This design was run with modified .lib files in place of the original ASAP7 PDK's. Gate delays, capacitances and power were changed (see the excerpt below), so these are not the results of the original ASAP7. The PDK's .lef, .gds and wire RC files are unchanged.

### config.mk
export PLATFORM = asap7
export DESIGN_NAME = morse_char_display
export DESIGN_NICKNAME = d
export VERILOG_FILES = /design/src/rtl/morse_char_display.sv
export SDC_FILE = /design/constraint.sdc
export NUM_CORES = 1
export LEC_CHECK = 0
export BUFFER_PORTS_ARGS = -buffer_cell BUFx4_ASAP7_75t_R
export CORE_ASPECT_RATIO = 0.9
export CORE_MARGIN = 0.5
export CORE_UTILIZATION = 41
export CORNER = TC
export DETAILED_ROUTE_END_ITERATION = 16
export SYNTH_ARGS = -nofsm -noshare
export SYNTH_HDL_FRONTEND = slang
export SYNTH_SLANG_ARGS = --single-unit
export TC_NLDM_LIB_FILES = /design/modified/asap7sc7p5t_AO_RVT_TT_nldm_211120.lib /design/modified/asap7sc7p5t_INVBUF_RVT_TT_nldm_220122.lib /design/modified/asap7sc7p5t_OA_RVT_TT_nldm_211120.lib /design/modified/asap7sc7p5t_SIMPLE_RVT_TT_nldm_211120.lib /design/modified/asap7sc7p5t_SEQ_RVT_TT_nldm_220123.lib
export TNS_END_PERCENT = 100
### constraint.sdc
# times in ps, capacitances in fF
create_clock -name clk -period 940 [get_ports clk]
set_input_delay 0 -clock clk [delete_from_list [all_inputs] [get_ports clk]]
set_output_delay 0 -clock clk [all_outputs]
set_load 5 [all_outputs]
### src/rtl/morse_char_display.sv
// Scrolling multi-digit seven-segment driver for decoded Morse characters.
// Keeps the last NUM_DIGITS codes in a shift buffer and time-multiplexes them
// onto a shared active-low segment bus with per-digit active-low anodes.
module morse_char_display #(
  parameter int unsigned NUM_DIGITS  = 4,
  parameter int unsigned REFRESH_DIV = 100000,
  parameter int unsigned CODE_W      = 6
) (
  input  logic                               clk,
  input  logic                               rst,
  input  logic                               char_valid,
  input  logic [CODE_W-1:0]                  char_code,
  input  logic                               clear,
  output logic [NUM_DIGITS-1:0]              an,
  output logic [6:0]                         seg,
  output logic                               dp,
  output logic [$clog2(NUM_DIGITS+1)-1:0]    char_count
);

  localparam int unsigned CHR_W = 6;
  localparam int unsigned CNT_W = $clog2(NUM_DIGITS + 1);
  localparam int unsigned IDX_W = $clog2(NUM_DIGITS);
  localparam int unsigned REF_W = $clog2(REFRESH_DIV);
  localparam logic [CHR_W-1:0] BLANK = 6'd63;

  logic [CHR_W-1:0]      chr_q [NUM_DIGITS];
  logic [CHR_W-1:0]      chr_d [NUM_DIGITS];
  logic [CNT_W-1:0]      count_q, count_d;
  logic                  ovf_q, ovf_d;
  logic [REF_W-1:0]      refresh_q, refresh_d;
  logic [IDX_W-1:0]      idx_q, idx_d;
  logic [NUM_DIGITS-1:0] an_q, an_d;
  logic [6:0]            seg_q, seg_d;
  logic                  dp_q, dp_d;

  // Active-low glyph lookup, seg[0]=a .. seg[6]=g.
  function automatic logic [6:0] glyph(input logic [CHR_W-1:0] c);
    logic [6:0] g;
    case (c)
      6'd0:  g = 7'b1000000;
      6'd1:  g = 7'b1111001;
      6'd2:  g = 7'b0100100;
      6'd3:  g = 7'b0110000;
      6'd4:  g = 7'b0011001;
      6'd5:  g = 7'b0010010;
      6'd6:  g = 7'b0000010;
      6'd7:  g = 7'b1111000;
      6'd8:  g = 7'b0000000;
      6'd9:  g = 7'b0010000;
      6'd10: g = 7'b0001000;
      6'd11: g = 7'b0000011;
      6'd12: g = 7'b1000110;
      6'd13: g = 7'b0100001;
      6'd14: g = 7'b0000110;
      6'd15: g = 7'b0001110;
      6'd16: g = 7'b1000010;
      6'd17: g = 7'b0001001;
      6'd18: g = 7'b1001111;
      6'd19: g = 7'b1100001;
      6'd20: g = 7'b0001010;
      6'd21: g = 7'b1000111;
      6'd22: g = 7'b1001000;
      6'd23: g = 7'b0101011;
      6'd24: g = 7'b0100011;
      6'd25: g = 7'b0001100;
      6'd26: g = 7'b0011000;
      6'd27: g = 7'b0101111;
      6'd28: g = 7'b0010010;
      6'd29: g = 7'b0000111;
      6'd30: g = 7'b1000001;
      6'd31: g = 7'b1100011;
      6'd32: g = 7'b1010101;
      6'd33: g = 7'b0001001;
      6'd34: g = 7'b0010001;
      6'd35: g = 7'b0100100;
      6'd63: g = 7'b1111111;
      default: g = 7'b0111111;
    endcase
    return g;
  endfunction

  // Refresh counter and digit index; independent of clear/char_valid.
  always_comb begin
    refresh_d = refresh_q;
    idx_d     = idx_q;
    if (refresh_q == REF_W'(REFRESH_DIV - 1)) begin
      refresh_d = '0;
      idx_d     = (idx_q == IDX_W'(NUM_DIGITS - 1)) ? '0 : idx_q + IDX_W'(1);
    end else begin
      refresh_d = refresh_q + REF_W'(1);
    end
  end

  // Character buffer, fill count and overflow flag; clear beats a new char.
  always_comb begin
    chr_d   = chr_q;
    count_d = count_q;
    ovf_d   = ovf_q;
    if (clear) begin
      for (int i = 0; i < int'(NUM_DIGITS); i++) chr_d[i] = BLANK;
      count_d = '0;
      ovf_d   = 1'b0;
    end else if (char_valid) begin
      for (int i = int'(NUM_DIGITS) - 1; i > 0; i--) chr_d[i] = chr_q[i-1];
      chr_d[0] = CHR_W'(char_code);
      if (count_q == CNT_W'(NUM_DIGITS)) ovf_d = 1'b1;
      else count_d = count_q + CNT_W'(1);
    end
  end

  // Display outputs derived from the current index and buffer contents.
  always_comb begin
    an_d  = ~(NUM_DIGITS'(1) << idx_q);
    seg_d = glyph(chr_q[idx_q]);
    dp_d  = ~((idx_q == IDX_W'(NUM_DIGITS - 1)) && ovf_q);
  end

  // State and output registers with synchronous reset.
  always_ff @(posedge clk) begin
    if (rst) begin
      for (int i = 0; i < int'(NUM_DIGITS); i++) chr_q[i] <= BLANK;
      count_q   <= '0;
      ovf_q     <= 1'b0;
      refresh_q <= '0;
      idx_q     <= '0;
      an_q      <= '1;
      seg_q     <= 7'h7F;
      dp_q      <= 1'b1;
    end else begin
      chr_q     <= chr_d;
      count_q   <= count_d;
      ovf_q     <= ovf_d;
      refresh_q <= refresh_d;
      idx_q     <= idx_d;
      an_q      <= an_d;
      seg_q     <= seg_d;
      dp_q      <= dp_d;
    end
  end

  assign an         = an_q;
  assign seg        = seg_q;
  assign dp         = dp_q;
  assign char_count = count_q;

endmodule

### asap7_excerpts/config.mk
# From asap7/config.mk (excerpt)
# The design's config.mk overrides what is set with ?=.
export DONT_USE_CELLS          = *x1p*_ASAP7* *xp*_ASAP7*
export DONT_USE_CELLS          += SDF* ICG*
export IO_PLACER_H             ?= M4
export IO_PLACER_V             ?= M5
export PLACE_DENSITY ?= 0.60
export MIN_ROUTING_LAYER       ?= M2
export MIN_CLK_ROUTING_LAYER   ?= M4
export MAX_ROUTING_LAYER       ?= M7
### asap7_excerpts/tech.lef
# From asap7/lef/asap7_tech_1x_201209.lef (excerpt)
LAYER M2
  TYPE ROUTING ;
  DIRECTION HORIZONTAL ;
  WIDTH 0.018 ;
  PITCH 0.045 0.036 ;
END M2
LAYER M3
  TYPE ROUTING ;
  DIRECTION VERTICAL ;
  PITCH 0.036 ;
  WIDTH 0.018 ;
END M3
LAYER M4
  TYPE ROUTING ;
  DIRECTION HORIZONTAL ;
  PITCH 0.048 ;
  WIDTH 0.024 ;
END M4
LAYER M5
  TYPE ROUTING ;
  DIRECTION VERTICAL ;
  PITCH 0.048 ;
  WIDTH 0.024 ;
END M5
LAYER M6
  TYPE ROUTING ;
  DIRECTION HORIZONTAL ;
  PITCH 0.064 ;
  WIDTH 0.032 ;
END M6
LAYER M7
  TYPE ROUTING ;
  DIRECTION VERTICAL ;
  PITCH 0.064 ;
  WIDTH 0.032 ;
  TYPE ROUTING ;
  DIRECTION VERTICAL ;
END M7
# From asap7/lef/asap7sc7p5t_28_R_1x_220121a.lef (excerpt)
SITE asap7sc7p5t
  CLASS CORE ;
  SIZE 0.054 BY 0.270 ;
END asap7sc7p5t
### asap7_excerpts/setRC.tcl
# From asap7/setRC.tcl (excerpt)
# kohm/um and fF/um, for estimates until the routed wires are extracted.
set_layer_rc -layer M2 -resistance 4.62311E-02 -capacitance 1.84542E-01
set_layer_rc -layer M3 -resistance 3.63251E-02 -capacitance 1.53955E-01
set_layer_rc -layer M4 -resistance 2.03083E-02 -capacitance 1.89434E-01
set_layer_rc -layer M5 -resistance 1.93005E-02 -capacitance 1.71593E-01
set_layer_rc -layer M6 -resistance 1.18619E-02 -capacitance 1.76146E-01
set_layer_rc -layer M7 -resistance 1.25311E-02 -capacitance 1.47030E-01
set_wire_rc -signal -resistance 3.23151E-02 -capacitance 1.73323E-01
set_wire_rc -clock -resistance 5.13971E-02 -capacitance 1.44549E-01
### asap7_excerpts/modified/cells.lib
/* Modified .lib (not the original ASAP7 values) */
/* Excerpt of the modified library that the flow read. Cells: for some kinds of gate, the type with
   the most instances after synthesis (run 1). Some cells of the worst setup path after layout (run
   1) are included. Some of that path's arcs have their delay table, with only the index points near
   the path's slews and loads. Where several tables fit an arc's edges, the slowest sets its delay;
   tables that set no delay on this path are left out. The other tables are samples, cut to their
   first index points. Units and nominal conditions, the same in each file, are given once. Other
   cells, attributes and tables are omitted. */
/* /design/modified/asap7sc7p5t_AO_RVT_TT_nldm_211120.lib (modified) */
library (asap7sc7p5t_AO_RVT_TT_nldm_211120) {
  delay_model : table_lookup;
  capacitive_load_unit (1,ff);
  leakage_power_unit : "1pW";
  time_unit : "1ps";
  voltage_unit : "1V";
  nom_voltage : 0.7;
  lu_table_template (delay_template_7x7_x1) {
    variable_1 : input_net_transition;
    variable_2 : total_output_net_capacitance;
  }
  cell (AO21x1_ASAP7_75t_R) {
    area : 0.08748;
    leakage_power () {
      value : 124.973;
    }
    pin (Y) {
      direction : output;
      function : "(A1 * A2) + (B)";
      max_capacitance : 46.08;
    }
    pin (A1) {
      direction : input;
      capacitance : 0.489302;
    }
    pin (A2) {
      direction : input;
      capacitance : 0.501618;
    }
    pin (B) {
      direction : input;
      capacitance : 0.502249;
    }
  }
  cell (AO32x1_ASAP7_75t_R) {
    area : 0.11664;
    pin (Y) {
      direction : output;
      function : "(A1 * A2 * A3) + (B1 * B2)";
      max_capacitance : 46.08;
      timing () {
        related_pin : "A2";
        timing_sense : positive_unate;
        timing_type : combinational;
        when : "(A1 * A3 * B1 * !B2)";
        cell_fall (delay_template_7x7_x1) {
          index_1 ("10, 20");
          index_2 ("0.72, 1.44");
          values ( \
            "40.6783, 45.4149", \
            "44.2673, 49.0231" \
          );
        }
      }
    }
    pin (A1) {
      direction : input;
      capacitance : 0.442111;
    }
    pin (A2) {
      direction : input;
      capacitance : 0.366847;
    }
    pin (A3) {
      direction : input;
      capacitance : 0.409488;
    }
    pin (B1) {
      direction : input;
      capacitance : 0.389885;
    }
    pin (B2) {
      direction : input;
      capacitance : 0.352997;
    }
  }
}
/* /design/modified/asap7sc7p5t_INVBUF_RVT_TT_nldm_220122.lib (modified) */
library (asap7sc7p5t_INVBUF_RVT_TT_nldm_211120) {
  lu_table_template (delay_template_7x7_x1) {
    variable_1 : input_net_transition;
    variable_2 : total_output_net_capacitance;
  }
  cell (BUFx2_ASAP7_75t_R) {
    area : 0.0729;
    leakage_power () {
      value : 219.646;
    }
    pin (Y) {
      direction : output;
      function : "A";
      max_capacitance : 92.16;
      timing () {
        related_pin : "A";
        timing_sense : positive_unate;
        timing_type : combinational;
        cell_rise (delay_template_7x7_x1) {
          index_1 ("5, 10, 20");
          index_2 ("1.44, 2.88");
          values ( \
            "21.2525, 25.4134", \
            "23.4834, 27.5569", \
            "27.5375, 31.6386" \
          );
        }
      }
    }
    pin (A) {
      direction : input;
      capacitance : 0.566336;
    }
  }
  cell (INVx1_ASAP7_75t_R) {
    area : 0.04374;
    leakage_power () {
      value : 82.3657;
    }
    pin (Y) {
      direction : output;
      function : "!A";
      max_capacitance : 46.08;
      timing () {
        related_pin : "A";
        timing_sense : negative_unate;
        timing_type : combinational;
        cell_fall (delay_template_7x7_x1) {
          index_1 ("40, 80, 160, 320");
          index_2 ("2.88, 5.76");
          values ( \
            "43.2664, 61.6862", \
            "58.426, 82.9708", \
            "78.0833, 112.162", \
            "103.11, 150.178" \
          );
        }
      }
    }
    pin (A) {
      direction : input;
      capacitance : 0.675722;
    }
  }
}
/* /design/modified/asap7sc7p5t_OA_RVT_TT_nldm_211120.lib (modified) */
library (asap7sc7p5t_OA_RVT_TT_nldm_211120) {
  lu_table_template (delay_template_7x7_x1) {
    variable_1 : input_net_transition;
    variable_2 : total_output_net_capacitance;
  }
  cell (OA211x2_ASAP7_75t_R) {
    area : 0.11664;
    leakage_power () {
      value : 188.551;
    }
    pin (Y) {
      direction : output;
      function : "(A1 * B * C) + (A2 * B * C)";
      max_capacitance : 92.16;
      timing () {
        related_pin : "A1";
        timing_sense : positive_unate;
        timing_type : combinational;
        cell_fall (delay_template_7x7_x1) {
          index_1 ("80, 160");
          index_2 ("1.44, 2.88");
          values ( \
            "68.2391, 74.0539", \
            "85.7938, 91.9977" \
          );
        }
      }
      timing () {
        related_pin : "C";
        timing_sense : positive_unate;
        timing_type : combinational;
        when : "(A1 * A2 * B)";
        cell_fall (delay_template_7x7_x1) {
          index_1 ("80, 160");
          index_2 ("1.44, 2.88");
          values ( \
            "90.3687, 96.1981", \
            "121.964, 128.444" \
          );
        }
      }
    }
    pin (A1) {
      direction : input;
      capacitance : 0.444164;
    }
    pin (A2) {
      direction : input;
      capacitance : 0.470386;
    }
    pin (B) {
      direction : input;
      capacitance : 0.358369;
    }
    pin (C) {
      direction : input;
      capacitance : 0.368053;
    }
  }
}
/* /design/modified/asap7sc7p5t_SIMPLE_RVT_TT_nldm_211120.lib (modified) */
library (asap7sc7p5t_SIMPLE_RVT_TT_nldm_211120) {
  lu_table_template (delay_template_7x7_x1) {
    variable_1 : input_net_transition;
    variable_2 : total_output_net_capacitance;
  }
  power_lut_template (power_template_7x7_x1) {
    variable_1 : input_transition_time;
    variable_2 : total_output_net_capacitance;
  }
  cell (AND2x2_ASAP7_75t_R) {
    area : 0.08748;
    leakage_power () {
      value : 232.168;
    }
    pin (Y) {
      direction : output;
      function : "(A * B)";
      max_capacitance : 92.16;
      timing () {
        related_pin : "A";
        timing_sense : positive_unate;
        timing_type : combinational;
        cell_rise (delay_template_7x7_x1) {
          index_1 ("5, 10, 20");
          index_2 ("1.44, 2.88");
          values ( \
            "35.9075, 42.5288", \
            "38.1458, 44.7472", \
            "42.4117, 49.0017" \
          );
        }
      }
      internal_power () {
        related_pin : "B";
        rise_power (power_template_7x7_x1) {
          index_1 ("5, 10");
          index_2 ("1.44, 2.88, 5.76");
          values ( \
            "0.154085, 0.161061, 0.168204", \
            "0.151109, 0.158008, 0.165315" \
          );
        }
      }
    }
    pin (A) {
      direction : input;
      capacitance : 0.454326;
    }
    pin (B) {
      direction : input;
      capacitance : 0.494743;
    }
  }
  cell (NAND2x1_ASAP7_75t_R) {
    area : 0.08748;
    leakage_power () {
      value : 116.781;
    }
    pin (Y) {
      direction : output;
      function : "(!A) + (!B)";
      max_capacitance : 46.08;
      timing () {
        related_pin : "A";
        timing_sense : negative_unate;
        timing_type : combinational;
        cell_rise (delay_template_7x7_x1) {
          index_1 ("5, 10");
          index_2 ("0.72, 1.44, 2.88");
          values ( \
            "11.8299, 15.2091, 21.8", \
            "13.7854, 17.2756, 23.8445" \
          );
        }
      }
      internal_power () {
        related_pin : "B";
        rise_power (power_template_7x7_x1) {
          index_1 ("5, 10, 20");
          index_2 ("0.72, 1.44, 2.88");
          values ( \
            "0.155116, 0.161286, 0.166284", \
            "0.149014, 0.153848, 0.15944", \
            "0.142977, 0.146655, 0.152227" \
          );
        }
      }
    }
    pin (A) {
      direction : input;
      capacitance : 0.980281;
    }
    pin (B) {
      direction : input;
      capacitance : 0.980428;
    }
  }
  cell (NOR2x1_ASAP7_75t_R) {
    area : 0.08748;
    leakage_power () {
      value : 88.6278;
    }
    pin (Y) {
      direction : output;
      function : "(!A * !B)";
      max_capacitance : 46.08;
      timing () {
        related_pin : "A";
        timing_sense : negative_unate;
        timing_type : combinational;
        cell_rise (delay_template_7x7_x1) {
          index_1 ("10, 20, 40");
          index_2 ("11.52, 23.04, 46.08");
          values ( \
            "74.0464, 136.279, 260.683", \
            "78.0378, 140.293, 264.689", \
            "85.6405, 147.751, 272.455" \
          );
        }
      }
    }
    pin (A) {
      direction : input;
      capacitance : 0.991346;
    }
    pin (B) {
      direction : input;
      capacitance : 1.00701;
    }
  }
  cell (OR3x1_ASAP7_75t_R) {
    area : 0.08748;
    leakage_power () {
      value : 105.702;
    }
    pin (Y) {
      direction : output;
      function : "(A) + (B) + (C)";
      max_capacitance : 46.08;
      timing () {
        related_pin : "C";
        timing_sense : positive_unate;
        timing_type : combinational;
        cell_fall (delay_template_7x7_x1) {
          index_1 ("20, 40");
          index_2 ("0.72, 1.44");
          values ( \
            "52.353, 58.3872", \
            "58.5487, 64.6424" \
          );
        }
      }
    }
    pin (A) {
      direction : input;
      capacitance : 0.668405;
    }
    pin (B) {
      direction : input;
      capacitance : 0.62496;
    }
    pin (C) {
      direction : input;
      capacitance : 0.625283;
    }
  }
  cell (XNOR2x2_ASAP7_75t_R) {
    area : 0.16038;
    leakage_power () {
      value : 245.998;
    }
    pin (Y) {
      direction : output;
      function : "(A * B) + (!A * !B)";
      max_capacitance : 92.16;
      timing () {
        related_pin : "A";
        timing_sense : positive_unate;
        timing_type : combinational;
        when : "B";
        cell_rise (delay_template_7x7_x1) {
          index_1 ("5, 10");
          index_2 ("1.44, 2.88, 5.76");
          values ( \
            "32.8458, 38.389, 47.9085", \
            "34.5776, 40.1201, 49.6415" \
          );
        }
      }
    }
    pin (A) {
      direction : input;
      capacitance : 0.84621;
    }
    pin (B) {
      direction : input;
      capacitance : 0.818103;
    }
  }
}
/* /design/modified/asap7sc7p5t_SEQ_RVT_TT_nldm_220123.lib (modified) */
library (asap7sc7p5t_SEQ_RVT_TT_nldm_220123) {
  lu_table_template (delay_template_7x7) {
    variable_1 : input_net_transition;
    variable_2 : total_output_net_capacitance;
  }
  power_lut_template (passive_power_template_7x1) {
    variable_1 : input_transition_time;
  }
  cell (DFFHQNx1_ASAP7_75t_R) {
    area : 0.2916;
    leakage_power () {
      value : 218.25;
    }
    pin (QN) {
      direction : output;
      function : "IQN";
      max_capacitance : 46.08;
      timing () {
        related_pin : "CLK";
        timing_sense : non_unate;
        timing_type : rising_edge;
        cell_rise (delay_template_7x7) {
          index_1 ("20, 40, 80");
          index_2 ("2.88, 5.76, 11.52");
          values ( \
            "98.3236, 118.55, 154.475", \
            "106.545, 126.765, 162.71", \
            "117.843, 138.07, 174.007" \
          );
        }
      }
    }
    pin (CLK) {
      direction : input;
      capacitance : 0.517462;
      internal_power () {
        when : "(!D * !QN)";
        fall_power (passive_power_template_7x1) {
          index_1 ("5, 10");
          values ( \
            "0.550884, 0.547589" \
          );
        }
      }
    }
    pin (D) {
      direction : input;
      capacitance : 0.609116;
    }
    ff (IQN,IQNN) {
      clocked_on : "CLK";
      next_state : "!D";
    }
  }
}
Results with the modified .lib:
Word-level counts from Yosys, hierarchy flattened --
Memories as Yosys holds them, arrays and structs flattened. A register that Yosys moved wholly into a read port is not among the register bits. Index checks and enable logic that the tools add are counted.
Storage, ports and cells: flip-flop bits (word level) 52, ROM bits 448, memories 1
Memory list:
- (no name shown) | words 64, bits a word 7, rd ports 1, clocked after Yosys merged registers in 1, wr ports 0, RTL line 39 | case (c)
Operators by class: add/sub/neg operators 3, $lt $le $gt $ge 1, equal/unequal tests 3, shift operators 1, mux-type cells 4, bitwise logic cells 4, reductions and logical operators 5
Operators by type and width (number):
- $add A17 B1 Y17 const B | 1
- $eq A17 B17 Y1 const B | 1
- $bmux W6 S2 | 1
- $mux W6 | 2
- $not A4 Y4 | 1
- $reduce_and A2 Y1 | 2
- $reduce_or A2 Y1 | 2
- $shl A1 B2 Y4 const A | 1
- $add A3 B1 Y3 const B | 1
- $eq A3 B3 Y1 const B | 1
- $ge A3 B3 Y1 const B | 1
- $not A2 Y3 | 1
- $add A2 B1 Y2 const B | 1
- $eq A2 B2 Y1 const B | 1
- $mux W2 | 1
- $not A1 Y1 | 2
- $logic_and A1 B1 Y1 | 1

Logic depth before layout (Yosys ltp) --
Gate-level depths: netlist (run 1).
depth after elaboration 4, mapped depth 10, mapped depth without buffers 7

Worst setup path after synthesis (run 1) --
Ideal clock, no wire load.
path kind flip-flop to flip-flop, from register refresh_q[0], to register refresh_q[16], arrival 599.9 ps, path slack 308.7 ps, cell stages (with the launch flop) 8, period minus slack after synthesis 631.3 ps, cells stage by stage DFFHQNx1 OR5x1 OR5x1 OR3x1 OR3x1 OR3x1 XNOR2x1 AND2x4
On the way: cells in the longest elaborated chain, start to end 2
Ends and longest elaborated chain:
- start, declared | RTL line 30 | logic [REF_W-1:0] refresh_q, refresh_d;
- start signal, assigned | RTL line 133 | refresh_q <= refresh_d;
- parallel branches: the longest is 2 deep, another holds $add A17 B1 Y17
Parallel ways; which one is timed is not known. A chain may end at the register's enable or synchronous reset.

Worst setup path after layout (run 1) --
from register idx_q[1], to register seg_q[1] (netlist: seg[1])
On the way: cells in the longest elaborated chain, start to end 4
Ends and longest elaborated chain:
- start, declared | RTL line 31 | logic [IDX_W-1:0] idx_q, idx_d;
- start signal, assigned | RTL line 134 | idx_q <= idx_d;
- $not A2 Y3 (not written as such) | RTL line 114 | seg_d = glyph(chr_q[idx_q]);
- $bmux W6 S2 | RTL line 114
- $mux W6 (not written as such) (2 in series) | RTL line 114
- end, declared | RTL line 33 | logic [6:0] seg_q, seg_d;
Every way passes these cells. The select of a mux whose other input is x is not followed.

Use of the excerpt's cells after synthesis (run 1) --
Cells by type:
- DFFHQNx1 | number 59, total area 17.204 µm²
- NAND2x1 | number 53, total area 4.636 µm²
- INVx1 | number 37, total area 1.618 µm²
- AND2x2 | number 32, total area 2.799 µm²
- AO21x1 | number 25, total area 2.187 µm²
- BUFx2 | number 22, total area 1.604 µm²
- OA211x2 | number 21, total area 2.449 µm²
- OR3x1 | number 16, total area 1.400 µm²
- NOR2x1 | number 10, total area 0.875 µm²
- XNOR2x2 | number 7, total area 1.123 µm²
- AO32x1 | number 1, total area 0.117 µm²
- other types (16) | number 80, total area 8.617 µm²
- total | number 363, total area 44.629 µm²

Cell delays on the worst setup path of the routed design (run 1) --
Loads are pin plus wire capacitance. Wire resistance can move a delay away from a plain table lookup.
Start of the path: path kind flip-flop to flip-flop, launch clock arrival 78.0 ps
Arcs:
- DFFHQNx1 | timing arc CLK to QN, edge in and out rise to rise, input wire delay 0.0 ps, slew at the input 26.1 ps, fanout 12, load capacitance 8.26 fF, cell delay 136.3 ps
- INVx1 | timing arc A to Y, edge in and out rise to fall, input wire delay 0.9 ps, slew at the input 128.8 ps, fanout 8, load capacitance 4.29 fF, cell delay 85.0 ps
- OA211x2 | timing arc C to Y, edge in and out fall to fall, input wire delay 0.2 ps, slew at the input 105.1 ps, fanout 1, load capacitance 1.08 fF, cell delay 98.8 ps
- NOR2x1 | timing arc A to Y, edge in and out fall to rise, input wire delay 0.1 ps, slew at the input 23.1 ps, fanout 19, load capacitance 14.13 fF, cell delay 92.0 ps
- INVx1 | timing arc A to Y, edge in and out rise to fall, input wire delay 2.9 ps, slew at the input 183.0 ps, fanout 6, load capacitance 3.32 fF, cell delay 87.1 ps
- OA211x2 | timing arc A1 to Y, edge in and out fall to fall, input wire delay 0.1 ps, slew at the input 106.1 ps, fanout 1, load capacitance 0.70 fF, cell delay 70.9 ps
- OR3x1 | timing arc C to Y, edge in and out fall to fall, input wire delay 0.1 ps, slew at the input 23.2 ps, fanout 1, load capacitance 0.47 fF, cell delay 51.2 ps
- AO32x1 | timing arc A2 to Y, edge in and out fall to fall, input wire delay 0.0 ps, slew at the input 19.0 ps, fanout 1, load capacitance 0.79 fF, cell delay 44.3 ps
At the end point: arrival 748.0 ps, data required time 1012.7 ps, path slack 264.7 ps

Results with the modified .lib:
==> results.json, run 1 <==
{
  "outcome": "complete, no violations",
  "hp-class": "in -> reg",
  "skew_ps": 4.674,
  "end_kind": "flop",
  "p_sw_mw": 0.03785,
  "fmax_mhz": 1481,
  "cts_buffers": 9,
  "critPathSlowestCell": "DFFHQNx1",
  "wl_m2_um": 321,
  "start_util_pct": 42.09,
  "switching_share_pct": 25.81,
  "path_cells": "INVx1, OA211x2, NOR2x1, INVx1, OA211x2, OR3x1, AO32x1",
  "slowest_delay_ps": 136,
  "viasPerCell": 6.213,
  "p_comb_share_pct": 9.6,
  "ys_ff_latch": 59,
  "clkPwrFrac_pct": 40.8,
  "clk_path_buf_depth": 2,
  "wl_um": 696,
  "die_x_um": 12.00,
  "p_per_area_nw_per_um2": 2885,
  "cts-root-buf": "BUFx4",
  "critical_path.max_fanout": 19,
  "grt_pass1_wl_mm": 1.177,
  "clock_sinks": 59,
  "arrival_ps": 748,
  "maxSlewHeadroom_pct": 32.18,
  "gp_congestion": 0.5353,
  "n_antenna_cell": 0,
  "ys.flop_type": "DFFHQNx1",
  "rr_worst_depth": 7,
  "drv_slew": 0,
  "wl_per_cell_um": 1.465,
  "maxCapViolations": 0,
  "dieArea_um2": 130.7,
  "area_growth_pct": 13.92,
  "grt_pass1_vias": 2683,
  "yosys-top-cells-count": "DFFHQNx1 (59), NAND2x1 (53), INVx1 (37)",
  "syn_avg_cell_area_um2": 0.1229,
  "crit_end": "seg[1]",
  "antenna_left": 0,
  "rsz0062_at_grt": "false",
  "p_int_mw": 0.1087,
  "io_buffer_count": 24,
  "cts_tree": "built",
  "crit_type": "reg -> reg",
  "dr.first_iter.drc_count": 76,
  "seq_area_frac_synth_pct": 38.55,
  "track_usage_pct": 6.719,
  "insertion_delay_ps": 79,
  "yosysTopAreaCellShare_pct": 38.55,
  "route.m4.wl_um": 41,
  "coreArea_um2": 106.0,
  "vias": 2951,
  "seqPwrFrac_pct": 49.5,
  "syn_area_um2": 44.63,
  "critPathLaunchType": "flop",
  "grt_max_degree": 32,
  "p_leak_nw": 62.04,
  "peakVddDrop_v": 0.0009219,
  "fin_crit_ps": 675.3,
  "yosys_warnings": 1,
  "timing.hold.ws_ps": 13.08,
  "worstSetupStartpoint": "idx_q[1]",
  "grt-ovfl-total": 0,
  "ys_types": 27,
  "r2r-start": "idx_q[1]",
  "fin_nets": 408,
  "drcViolationCount": 0,
  "cts-resized-gates": 0,
  "routed.top_layer": "M5",
  "hold_violations": 0,
  "worstPathRequired_ps": 1013,
  "row_count": 36,
  "cts_setup_buffers": 0,
  "synthCells": 363,
  "setup_viol": 0,
  "hpwlAfterDp_um": 462.9,
  "synth.net_count": 373,
  "cts.clk_slew.worst_paths_ps": 27,
  "synthTopCellsByArea": "DFFHQNx1 (39%), NAND2x1 (10%), AND2x2 (6.3%)",
  "async_flop_share_pct": 0,
  "rrSetupSlack_ps": 265,
  "pin_count": 25,
  "wl_m3_um": 321,
  "tns_ps": 0,
  "die_h_um": 10.90,
  "synth_top_area_cell": "DFFHQNx1",
  "drt_pass1_iterations": 2,
  "htreeDepth": 3,
  "fin_crit_sh_pct": 71.84,
  "worst_pin_slew_ps": 217.0,
  "drive_gt1_share_pct": 36.97,
  "rr_endpoint": "seg[1]",
  "synth_most_common_cell": "DFFHQNx1"
}
==> worst max-delay path, delay by kind of cell, from the launching register on <==
kind	cells	cell delay (ps)
compound gates	3	214
buf+inv	2	172
simple gates	2	143
flops	1	136
==> layer usage <==
layer	global-route usage, %	vias to the layer above
M6	0	0
M1	-	1278
M3	11.91	96
M7	0	-
M4	2.316	17
M5	1.964	0
M2	16.78	1560
==> how the worst min path moves through the flow <==
stage	startpoint	end	slack [ps]	cells past startpoint
after floorplan	char_code[0]	chr_q[18]	7	2
after global placement	char_code[2]	chr_q[20]	40	3
after detailed placement	char_code[0]	chr_q[18]	40	3
after CTS	rst	an[1]	11	3
after global routing	char_code[3]	chr_q[21]	12	6
final	char_code[1]	chr_q[19]	13	6
==> sequential cells by signal, indices dropped and copies added (netlist names) <==
signal	cells
chr_q	24
refresh_q	17
seg	7
an	4
char_count	3
idx_q	2
dp	1
ovf_q	1
==> metrics by stage <==
step / area, um^2 / utilization (%) / std cells / power, mW / setup WS [ps]
CTS: 50.84 / 47.95 / 475 / 0.1478 / 266.0
detailed placement: 47.76 / 45.05 / 439 / 0.08823 / 272.5
finish: 50.84 / 47.95 / 475 / 0.1467 / 264.7
floorplan: 44.63 / - / 363 / 0.08598 / 308.7
global route: 50.84 / 47.95 / 475 / 0.1505 / 235.8
global placement: 47.76 / 45.05 / 439 / 0.08820 / 285.9
==> cell usage in the layout, fill, tap and decap left out, drive strengths merged <==
master   n
AND2    33
AND3    20
AND4     5
AND5     2
AO21    25
AO22     2
AO221    3
AO32     1
AOI21    4
AOI221   1
BUF     59
DFFHQN  59
INV     40
NAND2   53
NOR2    10
OA21     9
OA211   21
OA33     1
OAI21   12
OR2     12
OR3     16
OR4      2
OR5      2
XNOR2    8
XOR2     3
==> layout make-up <==
| class | instances | area (um^2) |
|---|---|---|
| Fill cell | 568 | 55.19 |
| Multi-Input combinational cell | 245 | 24.20 |
| Sequential cell | 59 | 17.20 |
| Timing Repair Buffer | 46 | 4.082 |
| Tap cell | 72 | 2.100 |
| Inverter | 37 | 1.633 |
| Clock buffer | 13 | 1.385 |
| Clock inverter | 3 | 0.2333 |
==> cells by family (layout without fill, tap and decap cells) <==
| logic type | after synthesis | after routing | synth area share, % |
|---|---|---|---|
| compound gates | 79 | 79 | 19.24 |
| xor+xnor | 11 | 11 | 3.986 |
| buf+inv | 59 | 99 | 7.220 |
| flops | 59 | 59 | 38.55 |
| simple gates | 155 | 155 | 31.00 |
==> repair_timing <==
item / in CTS / in global routing
endpoints found under the hold margin: 11 / 0
hold buffers: 20 / 0
endpoints found under the setup margin: 0 / 0
==> power by group through the flow <==
| stage | sequential (mW) | combinational [mW] | clock (mW) |
|---|---|---|---|
| 3_3_place_gp | 0.0757 | 0.0125 | 0 |
| 6_report | 0.0726 | 0.0141 | 0.0599 |
| 3_5_place_dp | 0.0757 | 0.0125 | 0 |
| 5_1_grt | 0.0727 | 0.0148 | 0.0630 |
| 2_1_floorplan | 0.0756 | 0.0104 | 0 |
| 4_1_cts | 0.0726 | 0.0142 | 0.0610 |
No activity file was read; power rests on OpenSTA's default activity.
==> inputs of run 2 (changes only) <==
Clock period 940 ps to 580 ps, I/O delays scaled along.
Results with the modified .lib:
==> run 2 against run 1 <==
Effect of this change:
- cell count is 2.9% higher
- routed wire length rose by 0.86%
- register-to-register slack got worse by 250 ps
- sequential share of layout area shrank 0.79 points
- clock power is 51% higher
- core utilization grew 1.1 points
- clock-buffer cell count decreased by 1
- highest routed layer unchanged
- cell area rose by 2.4%
- clock skew rose by 0.26 ps
- largest power group unchanged
- sequential power grew 61%
==> results.json, run 2 (synthesis results as in run 1) <==
{
  "critical_path.max_fanout": 2,
  "worst_pin_slew_ps": 131.8,
  "critPathSlowestCell": "OR5x1",
  "drv_slew": 0,
  "cts_tree": "built",
  "mostFrequentLayoutCells": "DFFHQNx1 (59), NAND2x1 (53), INVx1 (36), BUFx4 (33), AND2x2 (32)",
  "area_growth_pct": 16.63,
  "grt-ovfl-total": 0,
  "hpwlAfterDp_um": 465,
  "preCtsSetupSlack_ps": 14.53,
  "worstSetupStartpoint": "refresh_q[4]",
  "drcViolationCount": 0,
  "skew_ps": 4.939,
  "finalWorstSetupSlack_ps": 19.55,
  "vias": 2989,
  "htreeDepth": 3,
  "largest_reg_flops": 24,
  "crit_end": "refresh_q[16]",
  "cts_hold_buffers": 20,
  "clkPwrFrac_pct": 39.0,
  "critPathMostFrequentCell": "OR3x1",
  "slowest_delay_ps": 98,
  "p_per_area_nw_per_um2": 4474,
  "path_cells": "OR5x1, OR5x1, OR3x1, OR3x1, OR3x1, XNOR2x1, AND2x4",
  "grt_pass1_vias": 2716,
  "n_antenna_cell": 0,
  "antenna_left": 0,
  "cts.clk_slew.worst_paths_ps": 28,
  "rrSetupSlack_ps": 20,
  "rr_worst_depth": 7,
  "dieArea_um2": 130.7,
  "gp_congestion": 0.5328,
  "setup_viol": 0,
  "rsz0062_at_grt": "false",
  "crit_type": "reg -> reg",
  "power_mw": 0.2329,
  "start_util_pct": 42.09,
  "clk_path_buf_depth": 2,
  "dr.first_iter.drc_count": 95,
  "critPathLaunchType": "flop",
  "grt_pass1_wl_mm": 1.193,
  "cts_setup_buffers": 0,
  "track_usage_pct": 6.862,
  "maxCapViolations": 0,
  "grt_max_degree": 31,
  "fin_nets": 422,
  "drt_pass1_iterations": 4,
  "viasPerCell": 6.112,
  "fin_crit_sh_pct": 96.63,
  "p_leak_nw": 66.13,
  "wl_um": 702,
  "rr_endpoint": "refresh_q[16]",
  "hold_violations": 0,
  "regMostFlops": "chr_q",
  "pin_count": 25,
  "p_int_mw": 0.1713,
  "coreArea_um2": 106.0,
  "fin_crit_ps": 560.5,
  "maxSlewHeadroom_pct": 58.83,
  "die_x_um": 12.00,
  "insertion_delay_ps": 79,
  "worstPathRequired_ps": 645,
  "end_kind": "flop",
  "hp-class": "in -> reg",
  "io_buffer_count": 24,
  "clock_sinks": 59,
  "p_sw_mw": 0.06146,
  "switching_share_pct": 26.40,
  "peakVddDrop_v": 0.001776,
  "cts-root-buf": "BUFx4",
  "seqPwrFrac_pct": 50.4,
  "fmax_mhz": 1784,
  "drive_gt1_share_pct": 39.09,
  "layout.cells.most_common": "DFFHQNx1",
  "r2r-start": "refresh_q[4]",
  "arrival_ps": 626,
  "cts-resized-gates": 0,
  "die_h_um": 10.90,
  "outcome": "complete, no violations",
  "row_count": 36,
  "p_comb_share_pct": 10.6,
  "wl_per_cell_um": 1.436,
  "whs_path_depth": 4,
  "cts_buffers": 9
}
run 2: power by group through the flow:
stage	clock, mW	combinational [mW]	sequential, mW
floorplan	0	0.0168	0.122
global placement	0	0.0221	0.122
detailed placement	0	0.0222	0.122
CTS	0.0925	0.0249	0.117
global route	0.0961	0.0261	0.117
finish	0.0907	0.0248	0.117
run 2: final cells by class:
cell class | instances | area [um^2]
clock buffers | 12 | 1.181
multi-input cells | 245 | 24.20
clock inverters | 4 | 0.3062
flip-flops and latches | 59 | 17.20
well taps | 72 | 2.100
fillers | 553 | 53.98
repair buffers | 60 | 5.424
inverters | 37 | 1.633
run 2: worst min-delay path by stage:
stage	startpoint	to	slack, ps
after detailed placement	char_code[2]	chr_q[20]	40
after global routing	char_code[2]	chr_q[20]	10
final	clear	chr_q[22]	13
after global placement	char_code[2]	chr_q[20]	40
after floorplan	char_code[0]	chr_q[18]	7
after CTS	char_code[2]	chr_q[20]	11
run 2: worst max-delay path: cells and delay by family (launching register included):
| family | cells | cell delay, ps |
|---|---|---|
| xor+xnor | 1 | 27 |
| flops | 1 | 92 |
| simple gates | 6 | 428 |
run 2: routing by layer:
| layer | routed length [um] | vias to the layer above | global-route usage, % |
|---|---|---|---|
| M6 | 0 | 0 | 0 |
| M4 | 42 | 17 | 2.377 |
| M7 | 0 | - | 0 |
| M3 | 324 | 98 | 12.65 |
| M1 | - | 1307 | - |
| M2 | 321 | 1567 | 16.49 |
| M5 | 13 | 0 | 2.058 |
run 2: stage by stage:
step	area, um^2	TNS, ps	hold slack (ps)	utilization [%]	cells
3_5_place_dp	49.11	0	40.02	46.31	453
4_1_cts	52.05	0	11.20	49.09	489
3_3_place_gp	49.11	0	39.57	46.31	453
6_report	52.05	0	13.11	49.09	489
2_1_floorplan	44.63	-68.31	7.073	-	363
5_1_grt	52.05	0	10.22	49.09	489
==> inputs of run 3 (changes only) <==
Settings changed: ABC_AREA from default to 1.
Results with the modified .lib:
==> run 3 against run 2 <==
Effect of this change:
- non-clock buffer count is 13 lower
- hold slack got worse by 8.3 ps
- cell area grew 11%
- sequential cell count stayed put
- largest power group unchanged
==> results.json, run 3 <==
{
  "end_kind": "flop",
  "io_buffer_count": 24,
  "power_mw": 0.2450,
  "rr_endpoint": "seg[0]",
  "ys_types": 34,
  "seqPwrFrac_pct": 48.8,
  "p_sw_mw": 0.07069,
  "yosys-top-cells-count": "NAND2x1 (64), INVx1 (60), DFFHQNx1 (59)",
  "outcome": "complete, no violations",
  "final_area_um2": 58.01,
  "viasPerCell": 6.091,
  "htreeDepth": 3,
  "seq_area_frac_synth_pct": 33.20,
  "crit_end": "seg[0]",
  "maxCapViolations": 0,
  "die_x_um": 12.85,
  "hold_violations": 0,
  "critPathLaunchType": "flop",
  "n_antenna_cell": 0,
  "r2r-start": "idx_q[0]",
  "syn_area_um2": 51.82,
  "dieArea_um2": 149.9,
  "regMostFlops": "chr_q",
  "cts_tree": "built",
  "layout.cells.most_common": "NAND2x1",
  "insertion_delay_ps": 82,
  "rrSetupSlack_ps": 49,
  "arrival_ps": 592,
  "p_leak_nw": 62.49,
  "cts-root-buf": "BUFx4",
  "hpwlAfterDp_um": 608.2,
  "placed_area_um2": 55.13,
  "wl_per_cell_um": 1.497,
  "ys_ff_latch": 59,
  "grt_pass1_wl_mm": 1.428,
  "whs_path_depth": 3,
  "fin_nets": 478,
  "drcViolationCount": 0,
  "fin_crit_ps": 530.9,
  "cts.clk_slew.worst_paths_ps": 28,
  "drive_gt1_share_pct": 22.41,
  "critical_path.max_fanout": 13,
  "yosys_warnings": 1,
  "rsz0062_at_grt": "false",
  "ys.flop_type": "DFFHQNx1",
  "largest_reg_flops": 24,
  "maxSlewHeadroom_pct": 42.12,
  "worstSetupStartpoint": "idx_q[0]",
  "grt_max_degree": 28,
  "track_usage_pct": 7.480,
  "hp-class": "in -> reg",
  "synthCells": 427,
  "p_int_mw": 0.1742,
  "synth_top_area_cell": "DFFHQNx1",
  "antenna_left": 0,
  "row_count": 39,
  "grt_pass1_vias": 3172,
  "yosysTopAreaCellShare_pct": 33.20,
  "mostFrequentLayoutCells": "NAND2x1 (64), INVx1 (60), DFFHQNx1 (58), NOR2x1 (47), AO21x1 (47)",
  "async_flop_share_pct": 0,
  "fin_crit_sh_pct": 91.54,
  "grt-ovfl-total": 0,
  "tns_ps": 0,
  "switching_share_pct": 28.86,
  "peakVddDrop_v": 0.001072,
  "coreArea_um2": 124.0,
  "cts_setup_buffers": 0,
  "p_comb_share_pct": 14.2,
  "cts_buffers": 9,
  "fmax_mhz": 1884,
  "vias": 3356,
  "crit_type": "reg -> reg",
  "clk_path_buf_depth": 2,
  "fill_cells": 631,
  "area_growth_pct": 11.96,
  "worst_pin_slew_ps": 185.2,
  "drv_slew": 0,
  "p_per_area_nw_per_um2": 4223,
  "start_util_pct": 41.80,
  "syn_avg_cell_area_um2": 0.1214,
  "synth_most_common_cell": "NAND2x1",
  "drt_pass1_iterations": 2,
  "wl_um": 825,
  "synth.net_count": 437,
  "synthTopCellsByArea": "DFFHQNx1 (33%), NAND2x1 (11%), AO21x1 (7.9%)",
  "dr.first_iter.drc_count": 25,
  "clkPwrFrac_pct": 37.0,
  "worstPathRequired_ps": 641,
  "die_h_um": 11.67,
  "clock_sinks": 59,
  "gp_congestion": 0.5149,
  "setup_viol": 0,
  "rr_worst_depth": 9,
  "pin_count": 25,
  "skew_ps": 6.958
}
[run 3: worst min path at each step]
stage	startpoint	to	slack, ps
final	char_valid	chr_q[8]	5
after floorplan	clear	char_count[1]	26
after global placement	rst	idx_q[1]	41
after global routing	char_valid	chr_q[7]	2
after CTS	char_valid	chr_q[8]	1
after detailed placement	rst	idx_q[1]	43
[run 3: metal layers]
layer  global-route usage, %  wire [um]  part of all wire (%)  up-vias
M7                         0          0                     0        -
M6                         0          0                     0        0
M5                     2.277         15                   1.8        0
M4                     3.039         50                   6.1       13
M3                     12.96        366                    44       99
M2                     18.62        392                    48     1797
M1                         -          -                     -     1447
[run 3: cell families (layout without fill, tap and decap cells)]
logic type               Yosys count  count (layout)  share of synthesized area [%]
AND/OR/NAND/NOR                  164             164                          31.49
AO/OA/AOI/OAI                    114             114                          23.83
buffers and inverters             84             130                          9.679
flip-flops                        59              59                          33.20
XOR/XNOR                           5               5                          1.548
adder cells (fa/ha/maj)            1               1                         0.2532
[run 3: what timing repair did]
| action | 4_1_cts | 5_1_grt |
|---|---|---|
| hold buffers | 18 | 1 |
| gates resized for setup | 0 | 1 |
| endpoints found under the setup margin | 0 | 1 |
| endpoints found under the hold margin | 28 | 1 |
[run 3: power by group through the flow]
| stage | Sequential (mW) | Clock, mW | Combinational, mW |
|---|---|---|---|
| final | 0.120 | 0.0906 | 0.0348 |
| after CTS | 0.120 | 0.0928 | 0.0348 |
| after floorplan | 0.124 | 0 | 0.0280 |
| after global routing | 0.120 | 0.0966 | 0.0366 |
| after detailed placement | 0.125 | 0 | 0.0326 |
| after global placement | 0.125 | 0 | 0.0325 |
[run 3: critical path, cell delays in order, from the launching register on]
cell	delay, ps
DFFHQNx2	133
BUFx6f	54
NOR2x1	24
OAI21x1	23
NAND2x2	60
INVx4	57
NAND2x2	33
AOI21x1	39
AND2x4	63
NAND2x2	15
[run 3: final cells by class]
type	instances	area, um^2	share of cell area (%)
clock buffer	12	1.181	2.036
clock inverter	4	0.3062	0.5278
inverter	67	3.193	5.504
multi-input combinational	284	29.60	51.02
sequential	59	17.22	29.68
tap	78	2.274	3.921
timing repair buffer	47	4.243	7.313
[run 3: metrics by stage]
stage / std cells / worst slack (ps) / util (%) / hold WS, ps
5_1_grt: 551 / 28.79 / 46.80 / 2.008
3_3_place_gp: 516 / 27.75 / 44.47 / 41.24
3_5_place_dp: 516 / 22.13 / 44.47 / 42.69
6_report: 551 / 49.10 / 46.80 / 4.852
2_1_floorplan: 427 / 124.4 / - / 26.16
4_1_cts: 550 / 21.24 / 46.73 / 1.076
